## src/rtl/dpram_fifo_ctrl_if.sv

```systemverilog
// Push/pop stream bundle between a FIFO controller and its producer/consumer.
// The master side is the environment, the slave side is the controller.
interface dpram_fifo_ctrl_if #(
  parameter int unsigned DATA_W = 8,
  parameter int unsigned ADDR_W = 4
);
  logic              in_valid;
  logic              in_ready;
  logic [DATA_W-1:0] in_data;
  logic              out_valid;
  logic              out_ready;
  logic [DATA_W-1:0] out_data;
  logic [ADDR_W:0]   level;

  modport master (
    output in_valid, in_data, out_ready,
    input  in_ready, out_valid, out_data, level
  );

  modport slave (
    input  in_valid, in_data, out_ready,
    output in_ready, out_valid, out_data, level
  );
endinterface

```

## src/rtl/dpram_fifo_ctrl.sv

```systemverilog
// FIFO controller driving a dual-port RAM with a 1-cycle registered read port.
// Reads are prefetched so the RAM output register doubles as the FIFO head.
module dpram_fifo_ctrl #(
  parameter int unsigned DATA_W = 8,
  parameter int unsigned ADDR_W = 4
) (
  input  logic              clk,
  input  logic              reset,
  dpram_fifo_ctrl_if.slave  s,
  output logic              ram_wr_en,
  output logic [ADDR_W-1:0] ram_wr_addr,
  output logic [DATA_W-1:0] ram_data_in,
  output logic              ram_rd_en,
  output logic [ADDR_W-1:0] ram_rd_addr,
  input  logic [DATA_W-1:0] ram_data_out
);

  localparam int unsigned DEPTH    = 2 ** ADDR_W;
  localparam int unsigned CNT_W    = ADDR_W + 1;
  localparam logic [CNT_W-1:0] CNT_FULL = CNT_W'(DEPTH);

  logic [ADDR_W-1:0] wptr;
  logic [ADDR_W-1:0] rptr;
  logic [CNT_W-1:0]  cnt;
  logic              out_valid_q;

  logic in_ready_c;
  logic push;
  logic pop;
  logic rd;

  // Handshake decode; in_ready depends only on registered state and reset.
  always_comb begin
    in_ready_c = !reset && (cnt != CNT_FULL);
    push       = s.in_valid && in_ready_c;
    pop        = out_valid_q && s.out_ready;
    rd         = !reset && (cnt != '0) && (!out_valid_q || s.out_ready);
  end

  assign s.in_ready  = in_ready_c;
  assign s.out_valid = out_valid_q;
  assign s.out_data  = ram_data_out;
  assign s.level     = cnt + CNT_W'(out_valid_q);

  assign ram_wr_en   = push;
  assign ram_wr_addr = wptr;
  assign ram_data_in = s.in_data;
  assign ram_rd_en   = rd;
  assign ram_rd_addr = rptr;

  // cnt tracks words held in RAM; the prefetched head is counted by out_valid.
  always_ff @(posedge clk) begin
    if (reset) begin
      wptr        <= '0;
      rptr        <= '0;
      cnt         <= '0;
      out_valid_q <= 1'b0;
    end else begin
      if (push) wptr <= wptr + ADDR_W'(1);
      if (rd)   rptr <= rptr + ADDR_W'(1);
      if (push && !rd) begin
        cnt <= cnt + CNT_W'(1);
      end else if (!push && rd) begin
        cnt <= cnt - CNT_W'(1);
      end
      if (rd) begin
        out_valid_q <= 1'b1;
      end else if (pop) begin
        out_valid_q <= 1'b0;
      end
    end
  end

endmodule

```

## src/flat_wrapper.sv

```systemverilog
// flat-port wrapper written by rule: the top's interface ports become plain ports
module dpram_fifo_ctrl_flat 
#(
  parameter int unsigned DATA_W = 8,
  parameter int unsigned ADDR_W = 4
)
  (clk, reset, ram_wr_en, ram_wr_addr, ram_data_in, ram_rd_en, ram_rd_addr, ram_data_out, s_in_valid, s_in_data, s_out_ready, s_in_ready, s_out_valid, s_out_data, s_level);
  dpram_fifo_ctrl_if #(.DATA_W(DATA_W), .ADDR_W(ADDR_W)) s_i ();
  input  logic clk;
  input  logic reset;
  output logic ram_wr_en;
  output logic [ADDR_W-1:0] ram_wr_addr;
  output logic [DATA_W-1:0] ram_data_in;
  output logic ram_rd_en;
  output logic [ADDR_W-1:0] ram_rd_addr;
  input  logic [DATA_W-1:0] ram_data_out;
  input wire logic [$bits(s_i.in_valid)-1:0] s_in_valid;
  input wire logic [$bits(s_i.in_data)-1:0] s_in_data;
  input wire logic [$bits(s_i.out_ready)-1:0] s_out_ready;
  output wire logic [$bits(s_i.in_ready)-1:0] s_in_ready;
  output wire logic [$bits(s_i.out_valid)-1:0] s_out_valid;
  output wire logic [$bits(s_i.out_data)-1:0] s_out_data;
  output wire logic [$bits(s_i.level)-1:0] s_level;
  assign s_i.in_valid = s_in_valid;
  assign s_i.in_data = s_in_data;
  assign s_i.out_ready = s_out_ready;
  assign s_in_ready = s_i.in_ready;
  assign s_out_valid = s_i.out_valid;
  assign s_out_data = s_i.out_data;
  assign s_level = s_i.level;
  dpram_fifo_ctrl #(.DATA_W(DATA_W), .ADDR_W(ADDR_W)) u_core (.clk(clk), .reset(reset), .s(s_i), .ram_wr_en(ram_wr_en), .ram_wr_addr(ram_wr_addr), .ram_data_in(ram_data_in), .ram_rd_en(ram_rd_en), .ram_rd_addr(ram_rd_addr), .ram_data_out(ram_data_out));
endmodule
```

## config.mk

```make
export PLATFORM = asap7
export DESIGN_NAME = dpram_fifo_ctrl_flat
export DESIGN_NICKNAME = d
export VERILOG_FILES = /design/src/rtl/dpram_fifo_ctrl_if.sv /design/src/rtl/dpram_fifo_ctrl.sv /design/src/flat_wrapper.sv
export SDC_FILE = /design/constraint.sdc
export NUM_CORES = 1
export LEC_CHECK = 0
export ABC_CLOCK_PERIOD_IN_PS = 570
export BUFFER_PORTS_ARGS = -buffer_cell BUFx2_ASAP7_75t_R
export CORE_ASPECT_RATIO = 0.75
export CORE_UTILIZATION = 49
export CORNER = WC
export CTS_BUF_LIST = BUFx4_ASAP7_75t_R
export CTS_CLUSTER_SIZE = 10
export DETAILED_ROUTE_END_ITERATION = 10
export PLACE_DENSITY = 0.82
export SYNTH_ARGS = -nofsm -noshare
export SYNTH_HDL_FRONTEND = slang
export SYNTH_SLANG_ARGS = --single-unit
```

## constraint.sdc

```tcl
# times in ps, capacitances in fF
create_clock -name clk -period 570 [get_ports clk]
set_clock_uncertainty 5 [all_clocks]
set_input_delay 114 -clock clk [delete_from_list [all_inputs] [get_ports clk]]
set_output_delay 114 -clock clk [all_outputs]
set_load 1 [all_outputs]
```

### Word-level counts from Yosys, hierarchy flattened

Index checks and enable logic that the tools add are counted.
W data, S select, Z words.

* register bits after elaboration: 14
* input port bits: 20
* output and inout port bits: 33

* reductions and logical operators: 15
* add/subtract/negate cells: 5
* eq/ne operators: 1
* mux-type cells: 4

Operator list (number)
* $mux W5: 2
* $add A4 B1 Y4 const B: 2
* $logic_and A1 B1 Y1: 7
* $add A5 B1 Y5: 1
* $add A5 B1 Y5 const B: 1
* $ne A5 B5 Y1 const B: 1
* $reduce_bool A5 Y1: 1
* $sub A5 B1 Y5 const B: 1
* $logic_not A1 Y1: 4
* $reduce_bool A2 Y1: 2
* $mux W1: 2
* $logic_or A1 B1 Y1: 1

### Logic depth before layout (Yosys ltp)

Gate-level depths: netlist of the first run.

* depth in word-level cells: 7
* mapped depth: 9

### Worst setup path after synthesis of the first run

OpenSTA, ideal clock, no wires.

* kind: reg2reg
* start: register u_core.cnt[2]
* end: register u_core.cnt[3]
* required time: 536.5 ps
* path slack: 96.3 ps
* period minus slack after synthesis: 473.7 ps
* path buffers: 0
* data arrival time: 440.1 ps
* library setup time: 28.5 ps
* stages on the path, launching flop included: 8
* cells stage by stage: DFFHQNx1 > AND4x2 > OR4x1 > NAND2x1 > FAx1 > OR5x1 > NAND2x1 > AO21x2

* cells in the longest elaborated chain, start to end: 6
* elaborated cells on any way between the ends: 15
* those cells by class: 2 x add/sub; 1 x eq/ne; 2 x mux; 10 x reduce/logical

Ends and longest elaborated chain
* from (decl): line dpram_fifo_ctrl.sv:24 `logic [CNT_W-1:0] cnt;`
* from (signal assigned): line dpram_fifo_ctrl.sv:62 `cnt <= cnt + CNT_W'(1);`
* from (signal assigned): line dpram_fifo_ctrl.sv:64 `cnt <= cnt - CNT_W'(1);`
* branches (longest 6 deep; another with $sub A5 B1 Y5)

Parallel ways; which one is timed is not known. The select of a mux whose other input is x is not followed.
A chain may end at the register's enable or synchronous reset.

### Worst setup path in the final report of the first run

* start: register u_core.cnt[0]
* end: output port ram_rd_en

* cells in the longest elaborated chain, start to end: 3

Ends and longest elaborated chain
* $reduce_bool A5 Y1: line dpram_fifo_ctrl.sv:37 `rd = !reset && (cnt != '0) && (!out_valid_q || s.out_ready);`
* $logic_and A1 B1 Y1 (2 in series): line dpram_fifo_ctrl.sv:37
* to (decl): line flat_wrapper.sv:14 `output logic ram_rd_en;`

Every way passes these cells.

==> results of run 1 <==
-- flip-flops by register name, summed over array words and instances (netlist names) --
register	flops
u_core.cnt	5
u_core.ram_rd_addr	4
u_core.ram_wr_addr	4
u_core.s.out_valid	1
-- area by class of cell --
cell class,count,area (sq um)
tap,34,0.991
sequential,14,4.08
fill,153,12.6
timing repair buffer,25,1.82
inverter,19,0.875
clock inverter,1,0.0583
multi-input combinational,69,8.03
clock buffer,3,0.306
-- stage by stage --
| step | instance area [sq um] | hold WS [ps] | utilization |
|---|---|---|---|
| 2_1_floorplan | 14.7 | 94.9 | - |
| 3_3_place_gp | 15.7 | 97.1 | 0.547 |
| 3_5_place_dp | 15.7 | 98.9 | 0.547 |
| 4_1_cts | 16.1 | 71.9 | 0.560 |
| 5_1_grt | 16.2 | 73.1 | 0.562 |
| 6_report | 16.2 | 72.2 | 0.562 |
-- cell usage in the layout (no fill, tap or decap), drive strengths merged --
cell,instances
OAI21,3
BUF,28
OR5,3
MAJ,1
XNOR2,7
NOR2,2
NAND2,8
AO211,1
OR2,3
AO221,1
AND3,7
INV,20
AND2,5
XOR2,1
OA21,4
OR3,4
AOI21,4
AO21,3
AND4,2
DFFHQN,14
OR4,3
NOR3,2
FA,1
OA211,3
AND5,1
-- how the worst max path moves through the flow --
stage               slack [ps]                          to                        from
detailed placement          68  u_core.cnt[3]$_SDFFE_PP0P_                  s_in_valid
global placement            75  u_core.cnt[3]$_SDFFE_PP0P_                 s_out_ready
finish                      37                   ram_rd_en  u_core.cnt[0]$_SDFFE_PP0P_
floorplan                   96  u_core.cnt[3]$_SDFFE_PP0P_  u_core.cnt[2]$_SDFFE_PP0P_
CTS                          2                  s_level[4]  u_core.cnt[1]$_SDFFE_PP0P_
global route                22                   ram_rd_en  u_core.cnt[0]$_SDFFE_PP0P_
-- power breakdown --
group | leakage, nW | switching [mW] | total, mW | internal (mW)
Clock | 5.66 | 0.00796 | 0.0157 | 0.00777
Sequential | 37.2 | 0.00683 | 0.0391 | 0.0323
Combinational | 158 | 0.0344 | 0.0722 | 0.0376
Total | 201 | 0.0492 | 0.127 | 0.0777
-- cell families (layout without fill, tap and decap cells) --
| logic type | count (synthesis) | after routing | synth area share |
|---|---|---|---|
| flip-flops | 14 | 14 | 0.277 |
| adder cells (fa/ha/maj) | 2 | 2 | 0.0227 |
| AND/OR/NAND/NOR | 40 | 40 | 0.283 |
| XOR/XNOR | 8 | 8 | 0.0870 |
| buffers and inverters | 41 | 48 | 0.178 |
| AO/OA/AOI/OAI | 19 | 19 | 0.152 |
-- critical path: cells and delay by family, from the launching register on --
| family | cells | cell delay, ps |
|---|---|---|
| buffers and inverters | 2 | 101 |
| DFF | 1 | 118 |
| and+or+nand+nor | 2 | 120 |
-- layer usage --
layer  track usage  share of wire  vias up
M2           0.117           0.37      532
M6         0.00231              0        0
M7               0              0        -
M1               -              -      403
M5          0.0387          0.073        4
M4          0.0254           0.11       38
M3           0.101           0.43       64
==> flow_summary.rst, run 1 <==
.. list-table::
   :header-rows: 1

   * - Metric
     - Value
   * - Status
     - completed
   * - Post-layout instance count excluding filler cells
     - 165
   * - Y dimension of the die
     - 6.75 microns
   * - Via count of the first global-routing pass
     - just under 1,000
   * - Average wire per cell in the routed design
     - 1.41 microns
   * - Worst Hold Class
     - in -> reg
   * - Core Box Area
     - 28.8 sq um
   * - CP peak stage delay
     - 118 ps
   * - Die Span X
     - between 8 and 9 microns
   * - Starting density of the core
     - 0.513
   * - Portion of synthesized cell area occupied by the leading cell type
     - 0.277
   * - Clock Path Buffers
     - 2
   * - Synthesized netlist net count
     - 145
   * - Peak clock frequency supported by timing
     - 1880 MHz
   * - Number of warning messages in the yosys log
     - 1
   * - Ratio of final minimum period to clock period
     - 0.934
   * - Final routed wirelength across all metal layers
     - 233 microns
   * - Worst path setup slack after routing
     - approximately 37 ps
   * - Routed via count
     - 1,041
   * - Largest net degree at the start of global routing
     - 15
   * - Most common flop cell mapped by yosys
     - DFFHQNx1
   * - Overall overflow remaining after global route
     - 0
   * - Largest area contributor in the synthesized netlist
     - DFFHQNx1
   * - Gate count of the mapped netlist
     - about 120
   * - Depth of the worst register-to-register path
     - 7
   * - Initial drt markers
     - 35
   * - Maximum fanout along the worst path
     - 7
   * - CTS H-tree depth
     - 1
   * - Final GP Congestion
     - 0.486
   * - Cell leakage power
     - 201 nW
   * - Data arrival time at the worst-slack endpoint
     - 414 ps
   * - Distinct cell type count of the synthesized netlist
     - 33
   * - Most common cell type on the critical path
     - BUFx2
   * - Number of setup buffers added after CTS
     - 0
   * - Post-synthesis register bit count
     - 14
   * - Critical Setup Path Class
     - reg -> out
   * - Post-placement setup slack
     - a little under 70 ps
   * - # DRC
     - 0
   * - TritonCTS clock tree
     - done
   * - Kind of end point of the critical path
     - output port
   * - Critical hold path startpoint
     - reset
   * - Share of the yosys chip area belonging to registers
     - 0.277
   * - Area overhead of the layout relative to synthesis
     - 9.70%
   * - Ports placed on the boundary
     - 53
   * - M2 layer wirelength in the final routing
     - 87 microns
   * - Cell types occupying the most area after synthesis
     - DFFHQNx1 28%, BUFx2 8.9%, XNOR2x2 7.6%
   * - Final nets
     - about 150
   * - Global-route usage over all layers
     - 0.0570
   * - Min-Delay Endpoint
     - u_core.s.out_valid$_SDFFE_PP0P_
   * - Wire length of the first global-routing pass
     - just under 400 microns
   * - Root Buffer
     - BUFx4
   * - Power Dens Cells
     - 7860 nW/um^2
   * - Mean post-synth cell area
     - 0.119 sq um
   * - Count of antenna diodes in the layout
     - 0
   * - Routed wl M4
     - 25 microns
   * - Power Total
     - 0.127 mW
   * - CTS resizes
     - 0
   * - Number of buffers inserted by hold repair at cts
     - 0
   * - Final count of hold timing violations
     - 0
   * - Worst-Skew Late Latency
     - 72 ps
   * - M3 WL post-DR
     - 101 microns
   * - Proportion of layout cells with a drive suffix above 1
     - 0.466
   * - Maximum resistive drop on vdd
     - between 2 and 2.5 mV
   * - Clock sink count
     - 14
   * - Unrepaired setup endpoints after global routing
     - no
   * - Transition time of the tightest slew-check pin
     - 103 ps
   * - Fin crit period
     - around 530 ps
   * - Die area
     - around 56 sq um
   * - Clock-pin slew reported for the worst setup and hold paths after clock tree synthesis
     - slightly below 30 ps
   * - Number of pins exceeding their max-slew limit in the final report
     - 0
   * - Number of iterations in the first detailed-routing pass
     - 2
   * - Startpoint of the worst register-to-register path
     - u_core.cnt[0]$_SDFFE_PP0P_
   * - Slack of the worst reg-to-reg path
     - roughly 90 ps
   * - Cell row count
     - 17
   * - MaxCap Viol Count
     - 0
   * - Relative slew slack
     - 0.679
   * - Detail Placement HPWL
     - 188 microns
   * - Library cell contributing the largest single delay on the critical path
     - DFFHQNx1
   * - Crit Reg-Reg Endpoint
     - u_core.cnt[3]$_SDFFE_PP0P_
   * - Leading cell types by count after synthesis
     - 18 x BUFx2, 18 x INVx1, 14 x DFFHQNx1, 8 x NAND2x1
   * - Via/cell ratio
     - 6.31
   * - Setup TNS Final
     - 0 ps
   * - Post-route antenna net violation count
     - 0
   * - Total of buffers placed on input and output ports
     - 20
   * - Crit path launch type
     - flop
   * - Crit-path cells
     - BUFx2, AND5x2, NOR3x2, BUFx2
   * - TritonCTS Buffers
     - 3
   * - Synthesized cell area
     - 14.7 sq um
   * - WHS Path Cells
     - 2
   * - Critical path required time
     - 451 ps
   * - Number of placed instances, taps included
     - between 150 and 200
   * - Count of endpoints failing setup in the final report
     - 0
   * - Async set-or-reset flop fraction in the synthesized netlist
     - 0
Note: power is estimated with default switching activity, not from simulation.
==> run 2, diff against run 1 <==
--- a/config.mk
+++ b/config.mk
@@ -6,7 +6,7 @@
 export NUM_CORES = 1
 export LEC_CHECK = 0
 export ABC_CLOCK_PERIOD_IN_PS = 570
-export BUFFER_PORTS_ARGS = -buffer_cell BUFx2_ASAP7_75t_R
+export BUFFER_PORTS_ARGS = -buffer_cell BUFx4_ASAP7_75t_R
 export CORE_ASPECT_RATIO = 0.75
 export CORE_UTILIZATION = 49
 export CORNER = WC
@@ -14,6 +14,7 @@
 export CTS_CLUSTER_SIZE = 10
 export DETAILED_ROUTE_END_ITERATION = 10
 export PLACE_DENSITY = 0.82
+export RECOVER_POWER = 100
 export SYNTH_ARGS = -nofsm -noshare
 export SYNTH_HDL_FRONTEND = slang
 export SYNTH_SLANG_ARGS = --single-unit
==> flow_summary.rst, run 2 (synthesis gave the netlist of run 1 again) <==
.. list-table::
   :header-rows: 1

   * - Metric
     - Value
   * - Starting density of the core
     - 0.513
   * - Number of buffers inserted by hold repair at cts
     - 0
   * - Largest net degree at the start of global routing
     - 15
   * - Setup TNS Final
     - 0 ps
   * - Peak clock frequency supported by timing
     - 1830 MHz
   * - Die area
     - about 56 sq um
   * - Overall overflow remaining after global route
     - 0
   * - Data arrival time at the worst-slack endpoint
     - between 400 and 500 ps
   * - Dpl cell area
     - roughly 16 sq um
   * - Depth of the worst register-to-register path
     - 7
   * - Number of setup buffers added after CTS
     - 0
   * - Status
     - completed
   * - Unrepaired setup endpoints after global routing
     - no
   * - Clock sink count
     - 14
   * - Core Box Area
     - 28.8 sq um
   * - Y dimension of the die
     - 6.75 microns
   * - CTS H-tree depth
     - 1
   * - Final GP Congestion
     - 0.476
   * - Hold WS
     - 69.7 ps
   * - Combinational fraction of design power
     - 0.562
   * - Dominant delay contributor by cell family on the critical path
     - flip-flops
   * - Fin crit period
     - between 500 and 600 ps
   * - Maximum fanout along the worst path
     - 7
   * - Cell leakage power
     - between 200 and 250 nW
   * - Kind of end point of the critical path
     - output port
   * - Number of pins exceeding their max-slew limit in the final report
     - 0
   * - CP Buf/Inv Count
     - 2
   * - Routed via count
     - 989
   * - Root Buffer
     - BUFx4
   * - Detail Placement HPWL
     - 185 microns
   * - Clock-pin slew reported for the worst setup and hold paths after clock tree synthesis
     - between 20 and 30 ps
   * - Share of power burned in the clock network
     - 0.119
   * - Post-route cell area
     - approximately 17 sq um
   * - WHS Path Cells
     - 2
   * - Worst Hold Class
     - in -> reg
   * - Final nets
     - between 150 and 200
   * - Cell row count
     - 17
   * - Switching part of the total power
     - 0.376
   * - Worst-Skew Late Latency
     - around 71 ps
   * - Library cell contributing the largest single delay on the critical path
     - DFFHQNx1
   * - Critical Setup Path Class
     - reg -> out
   * - Power Dens Cells
     - 7830 nW/um^2
   * - Via/cell ratio
     - 6.07
   * - Critical path required time
     - 451 ps
   * - MaxCap Viol Count
     - 0
   * - Most frequent cells in the layout
     - 23 x BUFx4, 19 x INVx1, 14 x DFFHQNx1, 8 x NAND2x1
   * - Via count of the first global-routing pass
     - 946
   * - Sequential power share
     - 0.319
   * - Max FFs per register
     - 5
   * - Total of buffers placed on input and output ports
     - 20
   * - Initial drt markers
     - 34
   * - Crit path launch type
     - flop
   * - Register bank with the most flops
     - u_core.cnt
   * - Crit-path cells
     - AND4x1, AO211x2, INVx1, BUFx4
   * - Wire length of the first global-routing pass
     - 391 microns
   * - Transition time of the tightest slew-check pin
     - between 100 and 150 ps
   * - Relative slew slack
     - 0.660
   * - Cell internal power dissipation
     - a little over 0.08 mW
   * - CP peak stage delay
     - 120 ps
   * - Logic depth of the worst path, buffers included
     - 4
   * - # DRC
     - 0
   * - TritonCTS clock tree
     - done
   * - Most common cell after layout, fill and taps aside
     - BUFx4
   * - CTS resizes
     - 0
   * - Sw power
     - approximately 0.05 mW
   * - Maximum resistive drop on vdd
     - 2.29 mV
   * - Count of antenna diodes in the layout
     - 0
   * - Final count of hold timing violations
     - 0
   * - Count of endpoints failing setup in the final report
     - 0
   * - Clock Path Buffers
     - 2
   * - Area overhead of the layout relative to synthesis
     - 12.3%
   * - Final routed wirelength across all metal layers
     - 232 microns
   * - Proportion of layout cells with a drive suffix above 1
     - 0.442
   * - Global-route usage over all layers
     - 0.0559
   * - Post-route antenna net violation count
     - 0
   * - Ports placed on the boundary
     - 53
   * - Die Span X
     - 8.33 microns
   * - TritonCTS Buffers
     - 3
   * - Average wire per cell in the routed design
     - 1.42 microns
   * - Ratio of final minimum period to clock period
     - 0.961
   * - Number of iterations in the first detailed-routing pass
     - 4
run 2: per-stage QoR:
step,utilization,cells,setup WS (ps),power (mW)
2_1_floorplan,-,124,96.3,0.103
3_3_place_gp,0.565,159,64.7,0.115
3_5_place_dp,0.565,159,55.5,0.116
4_1_cts,0.578,163,26.1,0.131
5_1_grt,0.576,163,6.37,0.135
6_report,0.576,163,22.5,0.130
run 2: final cells by class:
| type | instances | area (sq um) |
|---|---|---|
| clock buffers | 3 | 0.306 |
| clock inverters | 1 | 0.0583 |
| fillers | 151 | 12.2 |
| inverters | 19 | 0.831 |
| multi-input cells | 69 | 8.02 |
| flip-flops and latches | 14 | 4.08 |
| well taps | 34 | 0.991 |
| repair buffers | 23 | 2.26 |
run 2: path summary, 6_finish.rpt:
path | endpoint | startpoint | slack [ps]
worst min-delay path | u_core.s.out_valid$_SDFFE_PP0P_ | reset | 70
worst max-delay path | ram_wr_en | u_core.cnt[0]$_SDFFE_PP0P_ | 22
worst max register to register | u_core.cnt[3]$_SDFFE_PP0P_ | u_core.cnt[2]$_SDFFE_PP0P_ | 68
worst min register to register | u_core.ram_wr_addr[2]$_SDFFE_PP0P_ | u_core.ram_wr_addr[2]$_SDFFE_PP0P_ | 99
run 2: layer usage:
layer,wire (microns),global-route usage,up-vias,share of wire
M7,0,0,-,0
M6,0,0.00231,0,0
M5,13,0.0321,4,0.056
M4,28,0.0247,37,0.12
M3,102,0.0985,68,0.44
M2,85,0.121,482,0.37
M1,-,-,398,-
run 2: power groups by stage:
stage | combinational (mW) | clock, mW | sequential (mW)
floorplan | 0.0653 | 0 | 0.0375
global placement | 0.0725 | 0 | 0.0420
detailed placement | 0.0735 | 0 | 0.0423
CTS | 0.0738 | 0.0155 | 0.0414
global route | 0.0762 | 0.0164 | 0.0421
finish | 0.0728 | 0.0154 | 0.0413
==> run 3, diff against run 2 <==
==> config.mk (replaced) <==
export PLATFORM = asap7
export DESIGN_NAME = dpram_fifo_ctrl_flat
export DESIGN_NICKNAME = d
export VERILOG_FILES = /design/src/rtl/dpram_fifo_ctrl_if.sv /design/src/rtl/dpram_fifo_ctrl.sv /design/src/flat_wrapper.sv
export SDC_FILE = /design/constraint.sdc
export NUM_CORES = 1
export LEC_CHECK = 0
export ABC_CLOCK_PERIOD_IN_PS = 460
export BUFFER_PORTS_ARGS = -buffer_cell BUFx2_ASAP7_75t_R
export CORE_ASPECT_RATIO = 0.75
export CORE_UTILIZATION = 43
export CORNER = WC
export CTS_CLUSTER_SIZE = 10
export DETAILED_ROUTE_END_ITERATION = 10
export PLACE_DENSITY = 0.77
export RECOVER_POWER = 100
export SYNTH_ARGS = -nofsm -noshare
export SYNTH_HDL_FRONTEND = slang
export SYNTH_SLANG_ARGS = --single-unit
==> constraint.sdc (replaced) <==
# times in ps, capacitances in fF
create_clock -name clk -period 460 [get_ports clk]
set_clock_uncertainty 5 [all_clocks]
set_input_delay 92 -clock clk [delete_from_list [all_inputs] [get_ports clk]]
set_output_delay 92 -clock clk [all_outputs]
set_load 1 [all_outputs]
==> flow_summary.rst, run 3 (synthesis gave the netlist of run 1 again) <==
.. list-table::
   :header-rows: 1

   * - Metric
     - Value
   * - Root Buffer
     - BUFx2
   * - Worst Hold Class
     - in -> reg
   * - Relative slew slack
     - 0.768
   * - Max FFs per register
     - 5
   * - Worst-Skew Late Latency
     - 65 ps
   * - Sequential power share
     - 0.255
   * - Ratio of final minimum period to clock period
     - 1.04
   * - Global-route usage over all layers
     - 0.0575
   * - Final count of hold timing violations
     - 0
   * - TritonCTS Buffers
     - 3
   * - Number of iterations in the first detailed-routing pass
     - 3
   * - Overall overflow remaining after global route
     - 0
   * - Peak clock frequency supported by timing
     - between 2000 and 2500 MHz
   * - Combinational fraction of design power
     - 0.641
   * - Clock sink count
     - 14
   * - Register bank with the most flops
     - u_core.cnt
   * - Starting density of the core
     - 0.453
   * - Initial drt markers
     - 10
   * - Largest net degree at the start of global routing
     - 15
   * - Final cell utilization of the core
     - 0.553
   * - Area overhead of the layout relative to synthesis
     - 22.2%
   * - Slack of the worst reg-to-reg path
     - roughly 5.3 ps
   * - Crit Reg-Reg Endpoint
     - u_core.cnt[3]$_SDFFE_PP0P_
   * - CTS H-tree depth
     - 1
   * - Critical Setup Path Class
     - reg -> out
   * - Wire length of the first global-routing pass
     - 462 microns
   * - Depth of the worst register-to-register path
     - 8
   * - Routed via count
     - 1,122
   * - Average wire per cell in the routed design
     - between 1.5 and 2 microns
   * - Startpoint of the worst register-to-register path
     - u_core.cnt[3]$_SDFFE_PP0P_
   * - # DRC
     - 0
   * - Y dimension of the die
     - 7.07 microns
   * - Switching part of the total power
     - 0.385
   * - Number of pins exceeding their max-slew limit in the final report
     - 0
   * - Failing checks
     - negative setup slack
   * - Min-Delay Endpoint
     - u_core.s.out_valid$_SDFFE_PP0P_
   * - Crit path launch type
     - flop
   * - Via count of the first global-routing pass
     - 1,106
   * - Clock-pin slew reported for the worst setup and hold paths after clock tree synthesis
     - 43 ps
   * - Critical path required time
     - between 300 and 400 ps
   * - Power Dens Cells
     - around 9800 nW/um^2
   * - Cell leakage power
     - 234 nW
   * - Detail Placement HPWL
     - 218 microns
   * - Post-route antenna net violation count
     - 0
   * - Die area
     - roughly 62 sq um
   * - Fill cell total of the finished layout
     - 181
   * - Critical hold path startpoint
     - reset
   * - Total of buffers placed on input and output ports
     - 20
   * - Most common cell after layout, fill and taps aside
     - BUFx2
   * - Cell internal power dissipation
     - around 0.11 mW
   * - Final nets
     - between 150 and 200
   * - Clock Path Buffers
     - 2
   * - Count of endpoints failing setup in the final report
     - 3
   * - Die Span X
     - a little under 9 microns
   * - Final routed wirelength across all metal layers
     - 286 microns
   * - Count of antenna diodes in the layout
     - 0
   * - TritonCTS clock tree
     - done
   * - Transition time of the tightest slew-check pin
     - about 74 ps
   * - Worst path setup slack after routing
     - -18.6 ps
   * - Most frequent cells in the layout
     - 44 x BUFx2, 18 x INVx1, 14 x DFFHQNx1, 8 x NAND2x1
   * - Data arrival time at the worst-slack endpoint
     - 382 ps
   * - Via/cell ratio
     - 5.91
   * - Sw power
     - 0.0677 mW
   * - Kind of end point of the critical path
     - output port
   * - Power Total
     - 0.176 mW
   * - Status
     - finished, violations left
   * - Post-placement setup slack
     - 2.00 ps
   * - Share of power burned in the clock network
     - 0.104
   * - Unrepaired setup endpoints after global routing
     - yes
   * - Core Box Area
     - roughly 33 sq um
   * - Cell row count
     - 18
   * - Proportion of layout cells with a drive suffix above 1
     - 0.545
   * - Maximum fanout along the worst path
     - 3
   * - Final GP Congestion
     - 0.479
   * - MaxCap Viol Count
     - 0
   * - Maximum resistive drop on vdd
     - 2.29 mV
   * - Ports placed on the boundary
     - 53
   * - Fin crit period
     - 479 ps
   * - Number of buffers inserted by hold repair at cts
     - 0
   * - WHS Path Cells
     - 2
## run 3: metrics by stage
stage	std cells	hold WS (ps)	TNS [ps]	cell area [sq um]
2_1_floorplan	124	94.9	-2.59	14.8
3_3_place_gp	175	96.9	0	16.7
3_5_place_dp	175	98.8	0	16.7
4_1_cts	186	40.6	-46.5	17.7
5_1_grt	190	41.5	-88.9	18.0
6_report	190	41.2	-47.7	18.0
## run 3: how the worst max path moves through the flow
stage,from,to,slack [ps],depth (start not counted)
floorplan,u_core.cnt[2]$_SDFFE_PP0P_,u_core.cnt[3]$_SDFFE_PP0P_,-3,7
global placement,s_out_ready,u_core.cnt[3]$_SDFFE_PP0P_,7,8
detailed placement,s_out_ready,u_core.cnt[3]$_SDFFE_PP0P_,2,8
CTS,u_core.cnt[0]$_SDFFE_PP0P_,s_level[4],-20,6
global route,u_core.cnt[0]$_SDFFE_PP0P_,s_level[4],-30,6
finish,u_core.cnt[0]$_SDFFE_PP0P_,s_level[4],-19,6
## run 3: power groups by stage
stage	registers [mW]	logic [mW]	clock network [mW]
floorplan	0.0464	0.0813	0
detailed placement	0.0482	0.0986	0
global route	0.0454	0.118	0.0191
global placement	0.0478	0.0972	0
finish	0.0450	0.113	0.0183
CTS	0.0451	0.108	0.0182
## run 3: routing by layer
layer,GRT usage,routed length (microns),part of all wire,up-vias
M1,-,-,-,448
M2,0.115,107,0.37,559
M3,0.116,129,0.45,68
M4,0.0192,27,0.094,43
M5,0.0313,21,0.073,4
M6,0.00204,0,0,0
M7,0,0,0,-
## run 3: layout make-up
class	instances	area [sq um]	area share
clock buffer	4	0.335	0.0186
inverter	19	0.875	0.0486
multi-input combinational	69	8.03	0.446
sequential	14	4.08	0.227
tap	36	1.05	0.0583
timing repair buffer	48	3.63	0.202
## run 3: timing repair
action	in CTS	in global routing
resized for setup	6	0
setup buffers	7	4
setup endpoints to repair	4	5
endpoints found under the hold margin	0	0
pin swaps	6	8
## run 3: worst max-delay path, cell delays in order (launching register included)
cell	delay, ps
DFFHQNx1	87
BUFx3	35
OR3x1	52
OR2x2	43
NOR2x1	18
XNOR2x2	54
BUFx3	27
